--- src/rtl/flappy_pkg.sv ---
// Shared types and defaults for the pipe field scroller and its column generator.
package flappy_pkg;

    localparam int ROWS_DEF  = 8;
    localparam int COLS_DEF  = 8;
    localparam int GAP_ROW_W = 4;

    typedef enum logic [1:0] {
        ST_IDLE = 2'd0,
        ST_RUN  = 2'd1,
        ST_HALT = 2'd2
    } state_e;

endpackage

--- src/rtl/pipe_scroller_if.sv ---
// Control and field bus between the game controller and the pipe scroller.
interface pipe_scroller_if #(
    parameter int ROWS = 8,
    parameter int COLS = 8
);
    logic                 start;
    logic                 freeze;
    logic                 tick;
    logic [3:0]           rand_in;
    logic [ROWS*COLS-1:0] grid;
    logic                 pipe_spawn;
    logic                 pipe_passed;
    logic                 running;
    logic [7:0]           score;

    modport master (
        output start, freeze, tick, rand_in,
        input  grid, pipe_spawn, pipe_passed, running, score
    );

    modport slave (
        input  start, freeze, tick, rand_in,
        output grid, pipe_spawn, pipe_passed, running, score
    );
endinterface

--- src/rtl/pipe_column_gen.sv ---
// Combinational pipe column: lit rows except a GAP_HEIGHT gap placed by the random value.
module pipe_column_gen
    import flappy_pkg::*;
#(
    parameter int ROWS       = ROWS_DEF,
    parameter int GAP_HEIGHT = 3
) (
    input  logic [GAP_ROW_W-1:0] rand_i,
    output logic [ROWS-1:0]      col_o
);
    localparam int                 MODULUS = ROWS - GAP_HEIGHT + 1;
    localparam logic [GAP_ROW_W:0] MOD_V   = MODULUS[GAP_ROW_W:0];

    logic [GAP_ROW_W:0] rem;
    int                 gi;

    // Repeated subtraction keeps the modulo free of a divider.
    always_comb begin
        rem = {1'b0, rand_i};
        for (int i = 0; i < (1 << GAP_ROW_W); i++) begin
            if (rem >= MOD_V) rem = rem - MOD_V;
        end
        gi = int'(rem);
        col_o = '0;
        for (int r = 0; r < ROWS; r++) begin
            col_o[r] = !((r >= gi) && (r < gi + GAP_HEIGHT));
        end
    end
endmodule

--- src/rtl/pipe_scroller.sv ---
// Scrolling pipe field for the 8x8 display with spawn/pass strobes.
// Define PIPE_SCORE_EN to build the saturating pass counter on score; otherwise score is 0.
module pipe_scroller
    import flappy_pkg::*;
#(
    parameter int ROWS         = ROWS_DEF,
    parameter int COLS         = COLS_DEF,
    parameter int GAP_HEIGHT   = 3,
    parameter int PIPE_SPACING = 4
) (
    input  logic           clk,
    input  logic           reset,
    pipe_scroller_if.slave bus_if
);
    localparam int             CNT_W    = $clog2(PIPE_SPACING);
    localparam logic [CNT_W-1:0] CNT_LAST = CNT_W'(PIPE_SPACING - 1);

    state_e               state_q, state_d;
    logic [ROWS*COLS-1:0] grid_q, grid_d;
    logic [CNT_W-1:0]     cnt_q, cnt_d;
    logic                 spawn_q, spawn_d;
    logic                 passed_q, passed_d;
    logic                 running_q;
    logic [ROWS-1:0]      new_col;
    logic                 col0_lit;
    logic                 insert_pipe;

    pipe_column_gen #(
        .ROWS       (ROWS),
        .GAP_HEIGHT (GAP_HEIGHT)
    ) u_col_gen (
        .rand_i (bus_if.rand_in),
        .col_o  (new_col)
    );

    assign insert_pipe = (cnt_q == CNT_LAST);

    always_comb begin
        col0_lit = 1'b0;
        for (int r = 0; r < ROWS; r++) col0_lit = col0_lit | grid_q[r*COLS];
    end

    always_comb begin
        state_d  = state_q;
        grid_d   = grid_q;
        cnt_d    = cnt_q;
        spawn_d  = 1'b0;
        passed_d = 1'b0;
        unique case (state_q)
            ST_IDLE: begin
                grid_d = '0;
                cnt_d  = '0;
                if (bus_if.start) state_d = ST_RUN;
            end
            ST_RUN: begin
                // freeze outranks a coincident tick: the field stays put.
                if (bus_if.freeze) begin
                    state_d = ST_HALT;
                end else if (bus_if.tick) begin
                    passed_d = col0_lit;
                    for (int r = 0; r < ROWS; r++) begin
                        for (int c = 0; c < COLS - 1; c++) begin
                            grid_d[r*COLS+c] = grid_q[r*COLS+c+1];
                        end
                        grid_d[r*COLS+COLS-1] = insert_pipe & new_col[r];
                    end
                    if (insert_pipe) begin
                        cnt_d   = '0;
                        spawn_d = 1'b1;
                    end else begin
                        cnt_d = cnt_q + 1'b1;
                    end
                end
            end
            ST_HALT: begin
                if (bus_if.start) begin
                    state_d = ST_IDLE;
                    grid_d  = '0;
                    cnt_d   = '0;
                end
            end
            default: state_d = ST_IDLE;
        endcase
    end

    always_ff @(posedge clk or posedge reset) begin
        if (reset) begin
            state_q   <= ST_IDLE;
            grid_q    <= '0;
            cnt_q     <= '0;
            spawn_q   <= 1'b0;
            passed_q  <= 1'b0;
            running_q <= 1'b0;
        end else begin
            state_q   <= state_d;
            grid_q    <= grid_d;
            cnt_q     <= cnt_d;
            spawn_q   <= spawn_d;
            passed_q  <= passed_d;
            running_q <= (state_d == ST_RUN);
        end
    end

`ifdef PIPE_SCORE_EN
    logic [7:0] score_q, score_d;

    always_comb begin
        score_d = score_q;
        if (state_q == ST_HALT && bus_if.start) begin
            score_d = '0;
        end else if (passed_d && score_q != 8'hFF) begin
            score_d = score_q + 8'd1;
        end
    end

    always_ff @(posedge clk or posedge reset) begin
        if (reset) score_q <= '0;
        else       score_q <= score_d;
    end

    assign bus_if.score = score_q;
`else
    assign bus_if.score = '0;
`endif

    assign bus_if.grid        = grid_q;
    assign bus_if.pipe_spawn  = spawn_q;
    assign bus_if.pipe_passed = passed_q;
    assign bus_if.running     = running_q;
endmodule

--- src/flat_wrapper.sv ---
// flat-port wrapper written by rule: the top's interface ports become plain ports
module pipe_scroller_flat import flappy_pkg::*;
#(
    parameter int ROWS         = ROWS_DEF,
    parameter int COLS         = COLS_DEF,
    parameter int GAP_HEIGHT   = 3,
    parameter int PIPE_SPACING = 4
)
  (clk, reset, bus_if_start, bus_if_freeze, bus_if_tick, bus_if_rand_in, bus_if_grid, bus_if_pipe_spawn, bus_if_pipe_passed, bus_if_running, bus_if_score);
  pipe_scroller_if #(.ROWS(ROWS), .COLS(COLS)) bus_if_i ();
  input  logic clk;
  input  logic reset;
  input wire logic [$bits(bus_if_i.start)-1:0] bus_if_start;
  input wire logic [$bits(bus_if_i.freeze)-1:0] bus_if_freeze;
  input wire logic [$bits(bus_if_i.tick)-1:0] bus_if_tick;
  input wire logic [$bits(bus_if_i.rand_in)-1:0] bus_if_rand_in;
  output wire logic [$bits(bus_if_i.grid)-1:0] bus_if_grid;
  output wire logic [$bits(bus_if_i.pipe_spawn)-1:0] bus_if_pipe_spawn;
  output wire logic [$bits(bus_if_i.pipe_passed)-1:0] bus_if_pipe_passed;
  output wire logic [$bits(bus_if_i.running)-1:0] bus_if_running;
  output wire logic [$bits(bus_if_i.score)-1:0] bus_if_score;
  assign bus_if_i.start = bus_if_start;
  assign bus_if_i.freeze = bus_if_freeze;
  assign bus_if_i.tick = bus_if_tick;
  assign bus_if_i.rand_in = bus_if_rand_in;
  assign bus_if_grid = bus_if_i.grid;
  assign bus_if_pipe_spawn = bus_if_i.pipe_spawn;
  assign bus_if_pipe_passed = bus_if_i.pipe_passed;
  assign bus_if_running = bus_if_i.running;
  assign bus_if_score = bus_if_i.score;
  pipe_scroller #(.ROWS(ROWS), .COLS(COLS), .GAP_HEIGHT(GAP_HEIGHT), .PIPE_SPACING(PIPE_SPACING)) u_core (.clk(clk), .reset(reset), .bus_if(bus_if_i));
endmodule
--- config.mk ---
export PLATFORM = ihp-sg13g2
export DESIGN_NAME = pipe_scroller_flat
export DESIGN_NICKNAME = d
export VERILOG_FILES = /design/src/rtl/flappy_pkg.sv /design/src/rtl/pipe_scroller_if.sv /design/src/rtl/pipe_column_gen.sv /design/src/rtl/pipe_scroller.sv /design/src/flat_wrapper.sv
export SDC_FILE = /design/constraint.sdc
export NUM_CORES = 1
export LEC_CHECK = 0
export ABC_CLOCK_PERIOD_IN_PS = 2400
export BUFFER_PORTS_ARGS = -buffer_cell sg13g2_buf_2
export CAP_MARGIN = 20
export CORE_UTILIZATION = 56
export DETAILED_ROUTE_END_ITERATION = 10
export PLACE_DENSITY = 0.86
export SYNTH_ARGS = -nofsm -noshare
export SYNTH_HDL_FRONTEND = slang
export SYNTH_SLANG_ARGS = --single-unit
--- constraint.sdc ---
create_clock -name clk -period 2.4 [get_ports clk]
set_input_delay 0.24 -clock clk [delete_from_list [all_inputs] [get_ports clk]]
set_output_delay 0.24 -clock clk [all_outputs]
set_load 0.1 [all_outputs]
---- Yosys cells after proc, flatten, opt, wreduce, memory -nomap -nowiden ----
Index checks and enable logic that the tools add are counted.
storage, ports and cells
  logic and storage cells ................. 133
  register bits ........................... 71
  bits of input ports ..................... 9
cells by class
  muxes and demuxes ....................... 36
  magnitude comparators ................... 32
  $add $sub $neg .......................... 18
  reduce and logical (&&, ||, !) cells .... 19
  bitwise operators ....................... 15
  equality and inequality tests ........... 7
operators by type and width
  cell                 count
  $mux 64              3
  $pmux 64 s3          1
  $lt 4x32->1 const A  3
  $mux 5               16
  $ge 5x3->1 const B   15
  $sub 5x3->5 const B  15
  $lt 3x32->1 const A  2
  $lt 1x32->1 const A  1
  $lt 2x32->1 const A  1
  $ge 3x5->1 const A   4
  $mux 2               7
  $pmux 2 s3           2
  $ge 1x5->1 const A   2
  $ge 2x5->1 const A   2
  $and 1x1->1          8
  $logic_and 1x1->1    8
  $logic_not 1->1      8
  $mux 1               7
  $or 1x1->1           7
  $add 5x2->6 const B  1
  $lt 3x6->1 const A   1
  $ne 2x2->1 const B   3
  $sub 4x3->5 const B  1
  $eq 2x1->1 const B   2
  6 further kinds      7

---- Longest topological paths before layout ----
  depth in word-level cells ............... 40
  mapped depth ............................ 6
  gate-level depth less buffers ........... 4

---- By module ----
A second synthesis with hierarchy kept.
second synthesis, totals
  cell total of the unflattened synthesis .. 267
  area total of the unflattened synthesis .. 5924.0 um2
by module, submodules not included
  module           area each (um2)  sequential area each (um2)  cells each  instances
  pipe_scroller    5740.7           3429.2                      248         1
  pipe_column_gen  183.3            0.0                         19          1

---- Worst setup path after synthesis ----
Ideal clock, no wire load.
  path type ............................... register to register
  from .................................... register, netlist name u_core.bus_if.running
  to ...................................... register u_core.grid_q[0] (netlist: u_core.bus_if.grid[0])
  period minus slack after synthesis ...... 1.235 ns
  arrival time ............................ 1.115 ns
  path buffers ............................ 2
  library setup time ...................... 0.120 ns
  cell stages (with the launch flop) ...... 7
  path slack .............................. 1.165 ns
  required time ........................... 2.280 ns
  path through ............................ dfrbpq_1 > nor2b_2 > and2_1 > buf_4 > buf_8 > a22oi_1 > inv_1
RTL lines
  what                  RTL line             RTL
  to (signal assigned)  pipe_scroller.sv:96  grid_q <= grid_d;
  to (decl)             pipe_scroller.sv:19  logic [ROWS*COLS-1:0] grid_q, grid_d;

---- Final worst setup path ----
  from .................................... register u_core.state_q[1]
  to ...................................... register u_core.grid_q[14] (netlist: u_core.bus_if.grid[14])
on the way
  cells in the longest elaborated chain, start to end .. 3
ends and longest elaborated chain
  what                                                              RTL line             RTL
  from (decl)                                                       pipe_scroller.sv:18  state_e state_q, state_d;
  from (signal assigned)                                            pipe_scroller.sv:95  state_q <= state_d;
  $eq 2x1->1, or another cell as far along                          pipe_scroller.sv:49  unique case (state_q)
  $ne 2x2->1 (no source line) or $reduce_bool 3->1 (tied branches)  -
  $reduce_and 4->1 (no source line)                                 -
Parallel ways exist; a longest one is shown, timed or not.
A chain may end at the register's enable or synchronous reset.

==> run summary <==
Status: finished with violations
Total CTS buffers: 17
Top cell type's share of synthesized area: 64.7%
Hold_sp: bus_if_start
H-tree depth: 4
Critical path required time: 2.61 ns
Crit path from: u_core.state_q[1]$_DFF_PP0_
Post_cts resized: 0
FF-to-FF Start: u_core.state_q[1]$_DFF_PP0_
DR vias: 2,296
Slew HR: 83.0%
Reg area: 3430 um2
WHS Path Cells: 3
Antenna violations before repair: 0
Ant diodes: 0
VDD IR-drop max: 4010 uV
Multi-input gate area in the final layout: 1190 um2
Share of cells above drive strength 1: 24.4%
Total track usage: 8.10%
Crit-path max FO: 8
Arrival time at the worst endpoint: 1.69 ns
Rows: 25
Die W: 132 um
Post-CTS setup buffers: 0
Fin Setup TNS: 0 ns
RSZ-0062 raised after global routing: false
Vias per cell: 5.90
Fillers: 439
Sequential fraction of the synthesis area: 64.7%
Number of cells on the worst reg-to-reg path: 7
DRT iter0 DRCs: 166
Final wirelength: 9980 um
Synth unique cells: 26
Root Buffer: buf_4
Worst setup margin: 0.919 ns
Total power draw: 2.77 mW
Setup crit start kind: register
Grt total ovfl: 0
Failing checks: fanout limit
CTS Sinks: 70
Starting Density: 57.9%
R2r endpoint: u_core.bus_if.grid[14]$_DFFE_PP0P_
Global placer's final weighted congestion: 0.491
Cts hold-fix bufs: 0
Synthesized area: 5300 um2
Die Area: 17,500 um2
Max-fanout violation count: 1
Largest area contributor in the netlist: dfrbpq_1
#FFs+latches synth: 70
Largest cells by area after synthesis: dfrbpq_1 (65%), a22oi_1 (12%), inv_1 (6.2%), buf_8 (4.5%), o21ai_1 (2.2%)
P&R area growth vs syn: 20.2%
Post-Syn Instances: 270
Finish-stage setup viols: 0
TritonCTS clock tree: done
WHS Endpoint: u_core.bus_if.running$_DFF_PP0_
Period utilization: 61.7%
Vias in the first global route: 2,292
Ys Warns: 1
Max-cap violations: 0
Slew @ Worst Pin: 0.425 ns
Critical Path End Type: register
FMAX: 675 MHz
Clk_skew: 0.00421 ns
DP HPWL: 7700 um
Worst-Skew Late Latency: 0.33 ns
Layout Nets: 390
R2R Setup Slk: 0.92 ns
Critical Setup Path Class: reg -> reg
Residual DRC count: 0
Setup WS pre-CTS: 0.877 ns
Largest net degree at the start of global routing: 17
Clock-pin slew on the worst setup and hold paths: 0.03 ns
Wire per inst: 25.6 um
Final ANT Viol Nets: 0
Core area: 9160 um2
Worst-case clock buffer depth: 2
Tmin final: 1.48 ns
Global-route wire length before repair: 15,500 um
Drt first pass iters: 4
Leakage: 211 nW
Number of tapcells: 0
Die Y-Extent: 132 um
HP Class: in -> reg
Max Slew Vio Count: 0
Syn_area_per_cell: 19.6 um2
IO Port Bufs: 75
Power Density: 434 nW/um2
Final hold violation count: 0
Io pins: 84
[where the power goes]
part / switching, mW / internal [mW]
sequential: 0.0185 / 1.61
combinational: 0.237 / 0.0760
clock: 0.313 / 0.514
total: 0.569 / 2.20
[synthesized netlist by cell type, drive strengths merged]
cell    instances
dfrbpq         70
inv            60
a22oi          57
buf            23
o21ai          13
nand2           8
nor2            6
a21o            4
a21oi           4
and2            4
nor3            4
nor2b           3
nand2b          2
nand3b          2
nand4           2
nor4            2
a221oi          1
mux2            1
nand3           1
tielo           1
xnor2           1
xor2            1
[metrics by stage]
stage | std cells | utilization [%] | cell area (um2) | hold WS [ns]
after detailed placement | 362 | 64.7 | 5930 | 0.298
after global placement | 360 | 64.5 | 5910 | 0.294
after global routing | 389 | 69.6 | 6370 | 0.103
final | 389 | 69.6 | 6370 | 0.116
after floorplan | 277 | - | 5350 | 0.282
after CTS | 389 | 69.6 | 6370 | 0.109
[critical path: stages, from the launching register on]
cell      delay [ns]
dfrbpq_1        0.25
nand2b_1        0.11
a22oi_1         0.36
buf_1           0.23
buf_2           0.11
buf_1           0.16
a22oi_1         0.11
inv_1           0.05
[sequential cells by signal, indices dropped and copies added, names as in the netlist]
signal                     cells
u_core.state_q                 1
u_core.bus_if.grid            64
u_core.bus_if.pipe_passed      1
u_core.bus_if.pipe_spawn       1
u_core.bus_if.running          1
u_core.cnt_q                   2
[cells in the final DEF, fill, tap and decap left out]
| cell | Yosys | final |
|---|---|---|
| nand4_1 | 2 | 2 |
| nand2_1 | 8 | 8 |
| buf_2 | 1 | 76 |
| buf_8 | 10 | 16 |
| buf_1 | 10 | 32 |
| and2_1 | 4 | 4 |
| buf_4 | 2 | 1 |
| a22oi_1 | 57 | 57 |
| nor3_1 | 4 | 4 |
| nand3b_1 | 2 | 2 |
| nor2b_1 | 1 | 1 |
| nor2b_2 | 2 | 2 |
| dfrbpq_1 | 70 | 70 |
| xor2_1 | 1 | 1 |
| inv_1 | 60 | 70 |
| a21o_1 | 4 | 4 |
| xnor2_1 | 1 | 1 |
| nand3_1 | 1 | 1 |
| a21oi_1 | 4 | 4 |
| a221oi_1 | 1 | 1 |
| mux2_1 | 1 | 1 |
| nor4_1 | 2 | 2 |
| o21ai_1 | 13 | 13 |
| tielo | 1 | 8 |
| nor2_1 | 6 | 6 |
| nand2b_1 | 2 | 2 |
[routing by layer]
layer | global-route usage, % | vias up | part of all wire, % | wire length [um]
Metal5 | 0 | - | 0 | 0
Metal4 | 0.188 | 0 | 3.5 | 350
Metal2 | 22.8 | 1047 | 57 | 5640
Metal3 | 11.0 | 63 | 40 | 3980
Metal1 | - | 1186 | - | -
[cell type report]
class,instances,share of cell area (%)
flip-flops and latches,70,53.8
tie cells,8,0.911
inverters,60,5.12
clock inverters,10,0.854
repair buffers,108,14.5
multi-input cells,116,18.7
clock buffers,17,6.15
[how the worst max path moves through the flow]
stage	to	slack (ns)	depth (start not counted)
finish	u_core.bus_if.grid[14]$_DFFE_PP0P_	0.92	7
floorplan	u_core.bus_if.grid[0]$_DFFE_PP0P_	0.73	1
global route	u_core.bus_if.grid[14]$_DFFE_PP0P_	0.76	7
CTS	u_core.bus_if.grid[14]$_DFFE_PP0P_	0.93	7
detailed placement	u_core.bus_if.grid[14]$_DFFE_PP0P_	0.88	8
global placement	u_core.bus_if.grid[43]$_DFFE_PP0P_	0.94	7
[kinds of logic (layout without fill, tap and decap cells)]
family | after synthesis | in the layout | share of synthesized area (%)
mux | 1 | 1 | 0.342
other cells | 1 | 8 | 0.137
xor+xnor | 2 | 2 | 0.548
simple gates | 34 | 34 | 5.75
buf+inv | 83 | 195 | 12.7
compound gates | 79 | 79 | 15.8
flops | 70 | 70 | 64.7
No activity file was read; power rests on OpenSTA's default activity.
